## config.mk

```make
export PLATFORM = asap7
export DESIGN_NAME = pipe_stage_reg
export DESIGN_NICKNAME = d
export VERILOG_FILES = /design/src/rtl/pipe_stage_reg.sv
export SDC_FILE = /design/constraint.sdc
export NUM_CORES = 1
export LEC_CHECK = 0
export CORE_MARGIN = 1
export CORE_UTILIZATION = 40
export CORNER = BC
export DETAILED_ROUTE_END_ITERATION = 8
export DONT_BUFFER_PORTS = 1
export SYNTH_ARGS = -nofsm -noshare
export SYNTH_HDL_FRONTEND = slang
export SYNTH_SLANG_ARGS = --single-unit
export TNS_END_PERCENT = 100
```

## constraint.sdc

```tcl
# times in ps, capacitances in fF
create_clock -name clk -period 263 [get_ports clk]
set_input_delay 26.3 -clock clk [delete_from_list [all_inputs] [get_ports clk]]
set_output_delay 26.3 -clock clk [all_outputs]
set_load 5 [all_outputs]
```

## src/rtl/pipe_stage_reg.sv

```systemverilog
// pipe_stage_reg: inter-stage pipeline register with valid, flush, stall hold,
// illegal-stall detection and saturating bubble/hold counters.
module pipe_stage_reg #(
  parameter int DATA_W = 64,
  parameter int STALL_W = 6,
  parameter int SRC_STAGE = 3,
  parameter int CNT_W = 16,
  parameter logic [DATA_W-1:0] BUBBLE_DATA = '0
) (
  input  logic               clk,
  input  logic               rst,
  input  logic [STALL_W-1:0] stall,
  input  logic               flush,
  input  logic               clr_cnt,
  input  logic               in_valid,
  input  logic [DATA_W-1:0]  in_data,
  output logic               out_valid,
  output logic [DATA_W-1:0]  out_data,
  output logic [CNT_W-1:0]   bubble_cnt,
  output logic [CNT_W-1:0]   hold_cnt,
  output logic               stall_err
);
  if (SRC_STAGE + 1 >= STALL_W || DATA_W < 1) begin : g_bad_params
    $error("pipe_stage_reg: SRC_STAGE+1 must be < STALL_W and DATA_W >= 1");
  end
  logic s, d, bubble, hold, unused_stall;
  assign s = stall[SRC_STAGE];
  assign d = stall[SRC_STAGE+1];
  assign unused_stall = ^stall;
  // flush suppresses all counting and error detection, not just the payload update
  assign bubble = !flush && s && !d;
  assign hold = !flush && d;
  always_ff @(posedge clk) begin
    if (!rst) begin
      out_valid <= 1'b0;
      out_data <= BUBBLE_DATA;
      bubble_cnt <= '0;
      hold_cnt <= '0;
      stall_err <= 1'b0;
    end else begin
      if (flush || (s && !d)) begin
        out_valid <= 1'b0;
        out_data <= BUBBLE_DATA;
      end else if (!d) begin
        out_valid <= in_valid;
        out_data <= in_data;
      end
      if (clr_cnt) begin
        bubble_cnt <= '0;
        hold_cnt <= '0;
        stall_err <= 1'b0;
      end else begin
        if (bubble && bubble_cnt != '1) bubble_cnt <= bubble_cnt + 1'b1;
        if (hold && hold_cnt != '1) hold_cnt <= hold_cnt + 1'b1;
        if (hold && !s) stall_err <= 1'b1;
      end
    end
  end
endmodule
```

==> parameters.txt, run 1 <==
Parameter                              Value

Min path
  Hold endpoint    out_data[1]
  Worst hold path startpoint    in_data[1]
  Worst hold path cell count    2
  Worst Hold Class    primary input to flip-flop

CTS
  Cts bufs inserted    9
  Count of clock tree sinks    98
  Clock-pin transition on the worst setup and hold timing paths    between 20 and 25 ps
  CTS Root Cell    BUFx4
  Clock insertion delay at the later pin of the skew report    roughly 50 ps
  Total setup buffers inserted after CTS    0
  Worst-case clock buffer depth    2
  Hold-fix buffer count after cts    43
  Clock tree from TritonCTS    built
  Number of H-tree levels    3
  CTS resizes    0

STA
  Post-route worst setup slack    about 36 ps
  Setup TNS Final    0 ps
  Endpoints failing setup    0
  Unrepaired setup endpoints after global routing    no
  Worst Clk Skew    3.085 ps
  Max-slew headroom    0.4525
  Final hold violations    0
  Worst-Margin Slew    approximately 180 ps
  Peak clock frequency supported by timing    roughly 4400 MHz
  Slew Limit Fails    0
  Final period demand of the worst path    ~230 ps
  Post-route clock period utilization    0.8646

Die
  Full die area    approximately 210 µm²
  Die outline width    roughly 14 µm
  Placement row count    45
  Overall die height    between 10 and 15 µm
  I/O pins    between 150 and 200
  Starting Density    0.4096
  Area inside the core boundary    ~150 µm²

Layout
  Fraction of layout instances using a drive strength above 1    0.4769
  Leading cell types in the layout, fill and taps excluded    INVx1, DFFHQNx1, OA211x2, OR2x2, BUFx2
  Filler-free cell count of the finished design    between 600 and 700
  Antenna cell count    0
  Area grow syn2layout    12.99%
  Final nets    between 600 and 700
  Leading cell type in the layout, fill and taps excluded    INVx1
  Final design utilization    0.4628
  Fill cells    between 700 and 800

Yosys
  Mean instance size in the synthesized netlist    between 0.1 and 0.15 µm²
  Warnings, synthesis    1
  Leading cell types by total area after synthesis    DFFHQNx1, OA211x2, OR2x2
  Total nets after synthesis    approximately 560
  Synthesized netlist cell count    480
  Distinct cell type count of the synthesized netlist    26
  Yosys reg bits    98
  Summed instance area of the synthesized netlist    between 60 and 70 µm²
  Part of the Yosys area used for sequential elements    0.4664
  Largest area contributor in the netlist    DFFHQNx1
  Proportion of netlist area held by the largest area contributor    0.4664

Route
  Wire length on M4    around 160 µm
  Routed length per placed instance    roughly 2.1 µm
  Initial drt markers    ~150
  Wire length reported by the detailed router    ~1300 µm
  Post-DR vias/cell    approximately 6.8
  WL M2    between 500 and 600 µm
  Antenna Violating Nets Remaining    0
  M3 routed wirelength    547 µm
  DRC Markers    0
  Vias post-DR    about 4300
  Count of TritonRoute iterations in the first routing pass    3

Power
  Leakage power figure    roughly 45 nW
  Final Power    1.090 mW
  Pwr Density    15740 mW/mm²
  Worst voltage drop across the vdd grid    around 4.5 mV

Worst setup path
  Arrival @ worst endpoint    between 200 and 300 ps
  Terminus of the critical flop-to-flop path    hold_cnt[15]
  Required time at the endpoint of the critical path    slightly above 300 ps
  Launching element type of the critical path    flip-flop
  Worst Setup End Kind    flip-flop
  Worst-path cell chain    OR5x2 > OR2x2 > OR4x2 > OR3x1 > AOI21x1 > BUFx2
  Launch point of the worst reg-to-reg path    hold_cnt[0]
  Highest fanout seen on the critical path    7
  Internal reg-to-reg setup slack    about 36 ps
  Delay of the slowest cell on the worst path    ~57 ps
  Highest-delay cell along the critical path    DFFHQNx1
  Worst-case reg-to-reg path depth    6
  Cell family with the largest share of critical-path delay    simple AND/OR/NAND/NOR gates
  Buffer and inverter count on the worst path    1
  Kind of critical path    flip-flop to flip-flop

Placed design
  Pre-CTS setup slack    approximately 46 ps
  GPL Wtd Cong    between 0.5 and 0.6
  Count of placed standard cells including taps    approximately 550
  Port Buffers    0
  HPWL reported at the end of detailed placement    898.9 µm

GRT
  Overall routing resource usage    0.07594
  Global-route wire length before repair    around 2000 µm
  Via count of the first global-routing pass    between 3000 and 4000
  Aggregate global routing overflow    0
  Maximum number of pins on one net before global-route repair    between 70 and 80

Run status
  Result of the run    finished clean

Flow run
  Number of violations of the max-capacitance limit    0
[synth_stat cells]
master	n
AND3x2	1
OA21x2	1
OR4x1	9
XNOR2x2	6
OAI21x1	15
OR5x2	1
XNOR2x1	2
AND3x1	12
NOR3x1	1
DFFHQNx1	98
OR2x2	71
OR5x1	5
NAND3x1	2
AND5x1	1
NOR2x1	7
AOI21x1	5
BUFx6f	2
AO21x1	5
OR4x2	2
NAND2x1	7
OA211x2	75
INVx1	103
BUFx2	26
OR3x1	11
BUFx3	1
AND2x2	11
[where the power goes]
group / internal, mW / switching (mW) / leakage (nW)
registers: 0.575 / 0.00456 / 16.1
clock network: 0.201 / 0.191 / 1.83
logic: 0.0548 / 0.0630 / 26.9
total: 0.831 / 0.259 / 44.8
[registers in the layout (all words and copies together) (netlist names)]
name and flops:
bubble_cnt 16, hold_cnt 16, out_data 64, out_valid 1, stall_err 1
[cell families (layout without fill, tap and decap cells)]
group	count (synthesis)	after routing	synth area share
buffers and inverters	132	193	0.1107
XOR/XNOR	8	8	0.02142
AND/OR/NAND/NOR	141	141	0.2118
flip-flops	98	98	0.4664
AO/OA/AOI/OAI	101	101	0.1897
[worst max-delay path by stage]
| stage | start | endpoint | cells after the start |
|---|---|---|---|
| 2_1_floorplan | hold_cnt[2] | hold_cnt[13] | 5 |
| 3_3_place_gp | hold_cnt[0] | hold_cnt[9] | 5 |
| 3_5_place_dp | hold_cnt[0] | hold_cnt[9] | 5 |
| 4_1_cts | hold_cnt[0] | hold_cnt[15] | 6 |
| 5_1_grt | hold_cnt[0] | hold_cnt[15] | 6 |
| 6_report | hold_cnt[0] | hold_cnt[15] | 6 |
[routing by layer]
layer | share of wire | vias up | global-route usage
M2 | 0.39 | 2250 | 0.1670
M5 | 0.076 | 0 | 0.04304
M6 | 0 | 0 | 0
M1 | - | 1666 | -
M3 | 0.42 | 305 | 0.1310
M4 | 0.12 | 95 | 0.03616
M7 | 0 | - | 0
[layout make-up]
cell class                      count  area (µm²)  share of cell area
Clock buffer                       14       2.012             0.02906
Sequential cell                    98       28.58              0.4128
Multi-Input combinational cell    250       25.91              0.3743
Tap cell                           90       2.624             0.03791
Inverter                          103       4.505             0.06508
Clock inverter                      2      0.1458            0.002106
Timing Repair Buffer               74       5.453             0.07877
[per-stage QoR]
step	hold slack, ps	instance area, µm²
6_report	2.590	69.23
3_5_place_dp	34.55	61.97
2_1_floorplan	31.91	61.27
4_1_cts	0.06223	67.26
5_1_grt	0.06641	69.23
3_3_place_gp	34.66	61.97
No activity file was read; power rests on OpenSTA's default activity.
==> run 2, diff against run 1 <==
Settings changed: ABC_AREA set to 1.
==> parameters.txt, run 2 <==
Parameter                              Value

Run status
  Result of the run    finished clean

Yosys
  Part of the Yosys area used for sequential elements    0.3883 (-0.07817)
  Dominant register cell in the synthesized netlist    DFFHQNx1
  Leading cell type by number of instances after synthesis    NOR2x1
  Mean instance size in the synthesized netlist    0.1150 µm² (-9.9%)
  Summed instance area of the synthesized netlist    73.60 µm² (+20%)
  Proportion of netlist area held by the largest area contributor    0.3883 (-0.07817)
  Synthesized netlist cell count    640 (+33%)
  Warnings, synthesis    1 (unchanged)
  Total nets after synthesis    715 (+29%)
  Most numerous cell types in the synthesized netlist    NOR2x1, INVx1, DFFHQNx1, AO21x1, AND2x2
  Yosys reg bits    98 (unchanged)
  Share of flip-flops with an asynchronous set or reset after synthesis    0 (unchanged)
  Leading cell types by total area after synthesis    DFFHQNx1, NOR2x1, AO21x1
  Largest area contributor in the netlist    DFFHQNx1
  Distinct cell type count of the synthesized netlist    26 (unchanged)

Layout
  Largest registers    out_data: 64 flops, bubble_cnt: 16 flops, hold_cnt: 16 flops
  Fraction of layout instances using a drive strength above 1    0.3290 (-0.1479)
  Antenna cell count    0 (unchanged)
  Area taken by flip-flops and latches    28.58 µm² (unchanged)
  Leading cell type in the layout, fill and taps excluded    BUFx2
  Final design utilization    0.4866 (+0.02384)
  Filler-free cell count of the finished design    870 (+38%)
  Fill cells    867 (+17%)
  Area grow syn2layout    18.09%
  Combined area of the multi-input logic cells    37.88 µm² (+46%)
  Max reg flops    64 (unchanged)
  Leading cell types in the layout, fill and taps excluded    BUFx2, NOR2x1, INVx1, DFFHQNx1, AO21x1
  Final nets    843 (+38%)
  Register bank with the most flops    out_data

STA
  Endpoints failing setup    0 (unchanged)
  Worst hold-check slack    3.415 ps (+0.8252 ps)
  Worst-Margin Slew    111.5 ps (-63.66 ps)
  Max-slew headroom    0.6515 (+0.1990)
  Slew Limit Fails    0 (unchanged)
  Peak clock frequency supported by timing    4875 MHz (+11%)
  Setup TNS Final    0 ps (unchanged)
  Final hold violations    0 (unchanged)
  Unrepaired setup endpoints after global routing    no
  Post-route clock period utilization    0.7800 (-0.08459)
  Final period demand of the worst path    205.1 ps (-22.25 ps)
  Post-route worst setup slack    57.87 ps (+22.25 ps)
  Worst Clk Skew    3.650 ps (+0.5653 ps)

Power
  Worst voltage drop across the vdd grid    2.642 mV (-41%)
  Leakage power figure    49.52 nW (+11%)
  Pwr Density    12470 mW/mm² (-21%)

Route
  M3 routed wirelength    672 µm (+23%)
  Routed length per placed instance    1.739 µm (-17%)
  Wire length on M4    180 µm (+15%)
  Uppermost metal layer occupied by signal nets    M5
  Wire length reported by the detailed router    1513 µm (+15%)
  Initial drt markers    86 (-41%)
  Vias post-DR    5253 (+22%)
  Post-DR vias/cell    6.038 (-12%)
  DRC Markers    0 (unchanged)
  Count of TritonRoute iterations in the first routing pass    2 (-1)
  WL M2    581 µm (+13%)
  Antenna Violating Nets Remaining    0 (unchanged)

Worst setup path
  Kind of critical path    flip-flop to flip-flop
  Internal reg-to-reg setup slack    58 ps (+22 ps)
  Highest-delay cell along the critical path    DFFHQNx1
  Worst-case reg-to-reg path depth    7 (+1)
  Required time at the endpoint of the critical path    300 ps (-5 ps)
  Highest fanout seen on the critical path    15 (+8)
  Launch point of the worst reg-to-reg path    hold_cnt[0]
  Launching element type of the critical path    flip-flop
  Worst-path cell chain    NOR2x2 > NAND2x2 > NOR2x2 > AOI21x1 > BUFx6f > NOR2x1 > AOI211x1
  Most common cell type on the critical path    NOR2x2
  Worst Setup End Kind    flip-flop
  Delay of the slowest cell on the worst path    50 ps (-7 ps)
  Arrival @ worst endpoint    242 ps (-27 ps)
  Terminus of the critical flop-to-flop path    hold_cnt[6]

Flow run
  Number of violations of the max-capacitance limit    0 (unchanged)

GRT
  Via count of the first global-routing pass    5274 (+35%)
  Overall routing resource usage    0.07713 (+0.001189)
  Aggregate global routing overflow    0 (unchanged)
  Maximum number of pins on one net before global-route repair    47 (-35%)
  Global-route wire length before repair    2452 µm (+23%)

Min path
  Hold endpoint    hold_cnt[9]
  Worst hold path cell count    4 (+2)
  Worst Hold Class    primary input to flip-flop
  Worst hold path startpoint    flush

Placed design
  HPWL reported at the end of detailed placement    1105 µm (+23%)
  Port Buffers    0 (unchanged)
  GPL Wtd Cong    0.5612 (+1.1%)
  Count of placed standard cells including taps    722 (+32%)
  Pre-CTS setup slack    55.52 ps (+9.444 ps)

CTS
  CTS resizes    0 (unchanged)
  Clock insertion delay at the later pin of the skew report    49 ps (about the same)
  CTS Root Cell    BUFx4
  Worst-case clock buffer depth    2 (unchanged)
  Number of H-tree levels    3 (unchanged)
  Hold-fix buffer count after cts    132 (+210%)
  Clock tree from TritonCTS    built
  Total setup buffers inserted after CTS    0 (unchanged)
  Clock-pin transition on the worst setup and hold timing paths    22 ps (about the same)
  Cts bufs inserted    9 (unchanged)
  Count of clock tree sinks    98 (unchanged)

Die
  Area inside the core boundary    178.6 µm² (+19%)
  Overall die height    15.56 µm (+8.3%)
  Starting Density    0.4121 (+0.002532)
  Die outline width    15.56 µm (+8.3%)
  Full die area    242.2 µm² (+17%)
  I/O pins    173 (unchanged)
  Placement row count    49 (+8.9%)
## run 2: where the power goes
group	switching, mW	internal (mW)	total (mW)	leakage, nW
clock	0.192	0.154	0.346	1.45
sequential	0.00828	0.571	0.580	16.1
combinational	0.0828	0.0749	0.158	32.0
## run 2: worst max-delay path by stage
stage                        from            end  slack [ps]  depth (start not counted)
floorplan           bubble_cnt[9]  bubble_cnt[1]          82                          8
global placement      hold_cnt[7]   hold_cnt[10]          57                          8
detailed placement    hold_cnt[7]   hold_cnt[10]          56                          8
CTS                   hold_cnt[0]    hold_cnt[6]          59                          7
global route          hold_cnt[0]    hold_cnt[6]          51                          7
finish                hold_cnt[0]    hold_cnt[6]          58                          7
## run 2: final cells by class
cell class                      instances  area share
Inverter                              114     0.05888
Multi-Input combinational cell        402      0.4358
Sequential cell                        98      0.3288
Clock buffer                           13     0.01812
Tap cell                               98     0.03288
Clock inverter                          2    0.002516
Timing Repair Buffer                  143      0.1230
## run 2: worst max-delay path: cells and delay by family (launching register included)
kind / cells / cell delay (ps)
AND/OR/NAND/NOR: 4 / 70
flip-flops: 1 / 50
AO/OA/AOI/OAI: 2 / 41
buffers and inverters: 1 / 27
## run 2: cells by family (layout without fill, tap and decap cells)
kind of cell | Yosys count | in the layout | synth area share
xor+xnor | 4 | 4 | 0.008716
flops | 98 | 98 | 0.3883
simple gates | 269 | 269 | 0.3322
buf+inv | 140 | 272 | 0.09707
compound gates | 129 | 129 | 0.1737
## run 2: per-stage QoR
step	area (µm²)	power [mW]
floorplan	73.60	0.7052
global placement	75.42	0.7107
detailed placement	75.42	0.7114
CTS	86.84	1.091
global route	86.91	1.112
finish	86.91	1.084
## run 2: per-layer routing
metal | up-vias | GRT usage
M3 | 304 | 0.1478
M5 | 0 | 0.02822
M4 | 90 | 0.03573
M6 | 0 | 0
M1 | 2185 | -
M7 | - | 0
M2 | 2674 | 0.1665
==> run 3, diff against run 2 <==
Clock period 263 ps to 200 ps, I/O delays scaled along.
==> parameters.txt, run 3 (same netlist as run 2, synthesis figures left out) <==
Parameter                              Value

Layout
  Fraction of layout instances using a drive strength above 1    0.3484 (+0.01941)
  Leading cell types in the layout, fill and taps excluded    BUFx2, NOR2x1, INVx1, DFFHQNx1, AO21x1
  Leading cell type in the layout, fill and taps excluded    BUFx2
  Area grow syn2layout    21.14%
  Fill cells    904 (+4.3%)
  Antenna cell count    0 (unchanged)
  Register bank with the most flops    out_data
  Max reg flops    64 (unchanged)
  Combined area of the multi-input logic cells    37.88 µm² (unchanged)
  Filler-free cell count of the finished design    893 (+2.6%)
  Area taken by flip-flops and latches    28.58 µm² (unchanged)
  Final nets    865 (+2.6%)
  Largest registers    out_data: 64 flops, bubble_cnt: 16 flops, hold_cnt: 16 flops

STA
  Max-slew headroom    0.3857 (-0.2658)
  Worst hold-check slack    2.309 ps (-1.106 ps)
  Post-route clock period utilization    0.9299 (+0.1499)
  Worst Clk Skew    4.478 ps (+0.8283 ps)
  Endpoints failing setup    0 (unchanged)
  Unrepaired setup endpoints after global routing    no
  Final hold violations    0 (unchanged)
  Setup TNS Final    0 ps (unchanged)
  Peak clock frequency supported by timing    5377 MHz (+10%)
  Slew Limit Fails    0 (unchanged)
  Worst-Margin Slew    196.6 ps (+85.05 ps)
  Final period demand of the worst path    186.0 ps (-19.16 ps)

Worst setup path
  Worst-path cell chain    NOR2x2 > NAND2x2 > NOR2x2 > AOI21x1 > OAI21x1 > AOI21x1
  Highest-delay cell along the critical path    DFFHQNx1
  Kind of critical path    flip-flop to flip-flop
  Worst-case reg-to-reg path depth    6 (-1)
  Terminus of the critical flop-to-flop path    bubble_cnt[10]
  Buffer and inverter count on the worst path    0 (-1)
  Highest fanout seen on the critical path    9 (-6)
  Delay of the slowest cell on the worst path    47 ps (-3 ps)
  Launch point of the worst reg-to-reg path    bubble_cnt[0]
  CP Launch Point    bubble_cnt[0]
  Required time at the endpoint of the critical path    242 ps (-58 ps)
  Instance count on the critical path    6 (-1)
  Arrival @ worst endpoint    228 ps (-14 ps)
  Cell family with the largest share of critical-path delay    compound AO/OA/AOI/OAI gates
  Internal reg-to-reg setup slack    14 ps (-44 ps)
  Worst Setup End Kind    flip-flop
  Launching element type of the critical path    flip-flop

CTS
  CTS Root Cell    BUFx4
  Clock-pin transition on the worst setup and hold timing paths    26 ps (+4 ps)
  Clock insertion delay at the later pin of the skew report    51 ps (+2 ps)
  Worst-case clock buffer depth    2 (unchanged)
  Number of H-tree levels    3 (unchanged)
  CTS resizes    0 (unchanged)
  Clock tree from TritonCTS    built
  Cts bufs inserted    9 (unchanged)
  Count of clock tree sinks    98 (unchanged)

Route
  Post-DR vias/cell    6.030 (-0.13%)
  Wire length reported by the detailed router    1554 µm (+2.7%)
  Initial drt markers    102 (+19%)
  Routed length per placed instance    1.740 µm (about the same)
  DRC Markers    0 (unchanged)
  Count of TritonRoute iterations in the first routing pass    2 (unchanged)
  Antenna Violating Nets Remaining    0 (unchanged)
  Vias post-DR    5385 (+2.5%)

GRT
  Overall routing resource usage    0.07928 (+0.002151)
  Maximum number of pins on one net before global-route repair    76 (+62%)
  Global-route wire length before repair    2508 µm (+2.3%)
  Aggregate global routing overflow    0 (unchanged)
  Via count of the first global-routing pass    5303 (+0.55%)

Die
  Placement row count    49 (unchanged)
  Full die area    242.2 µm² (unchanged)
  Die outline width    15.56 µm (unchanged)
  Starting Density    0.4121 (unchanged)
  Area inside the core boundary    178.6 µm² (unchanged)
  Overall die height    15.56 µm (unchanged)
  I/O pins    173 (unchanged)

Placed design
  Port Buffers    0 (unchanged)
  Count of placed standard cells including taps    736 (+1.9%)
  HPWL reported at the end of detailed placement    1105 µm (about the same)
  GPL Wtd Cong    0.5471 (-2.5%)

Power
  Worst voltage drop across the vdd grid    4.414 mV (+67%)
  Leakage power figure    51.78 nW (+4.6%)
  Pwr Density    16060 mW/mm² (+29%)

Flow run
  Number of violations of the max-capacitance limit    0 (unchanged)

Run status
  Result of the run    finished clean

Min path
  Worst Hold Class    primary input to flip-flop
  Worst hold path cell count    4 (unchanged)
  Worst hold path startpoint    in_data[16]
  Hold endpoint    out_data[16]
[run 3: changes by cell type in the layout (fill, tap and decap cells not counted), sizes merged]
cell	change
BUF	+18
CKINVDC	+2
INV	+3
[run 3: area by class of cell]
class                           count  area share
Inverter                          114     0.05740
Sequential cell                    98      0.3205
Tap cell                           98     0.03205
Multi-Input combinational cell    402      0.4249
Clock buffer                        9     0.01030
Timing Repair Buffer              165      0.1408
Clock inverter                      7     0.01406
[run 3: how the worst max path moves through the flow]
stage,to
final,bubble_cnt[10]
after detailed placement,bubble_cnt[13]
after global routing,bubble_cnt[10]
after floorplan,bubble_cnt[1]
after global placement,bubble_cnt[13]
after CTS,bubble_cnt[10]
[run 3: metrics by stage]
stage            util  area (µm²)  total power, mW  setup WS [ps]
2_1_floorplan       -       73.60           0.9273          18.73
3_3_place_gp   0.4295       76.71           0.9375          15.22
3_5_place_dp   0.4295       76.71           0.9385          13.35
4_1_cts        0.4988       89.08            1.438          14.07
5_1_grt        0.4992       89.16            1.471          5.068
6_report       0.4992       89.16            1.432          14.02
[run 3: per-layer routing]
layer / routed length, µm / track usage
M2: 586 / 0.1712
M3: 691 / 0.1504
M4: 177 / 0.03136
M5: 97 / 0.03645
M6: 0 / 0
M7: 0 / 0
[run 3: power by group]
group | leakage (nW) | total (mW) | switching, mW | internal [mW]
sequential | 16.1 | 0.762 | 0.0108 | 0.751
combinational | 34.2 | 0.215 | 0.111 | 0.104
clock | 1.43 | 0.454 | 0.307 | 0.147
total | 51.8 | 1.43 | 0.429 | 1.00
[run 3: tightest hold or removal path: stages]
cell	delay [ps]
BUFx2	10
AO21x1	13
BUFx2	12
AND2x2	13
[run 3: repair_timing]
action | in CTS | in global routing
setup buffers | 0 | 0
hold buffers | 140 | 1
endpoints found under the hold margin | 76 | 1
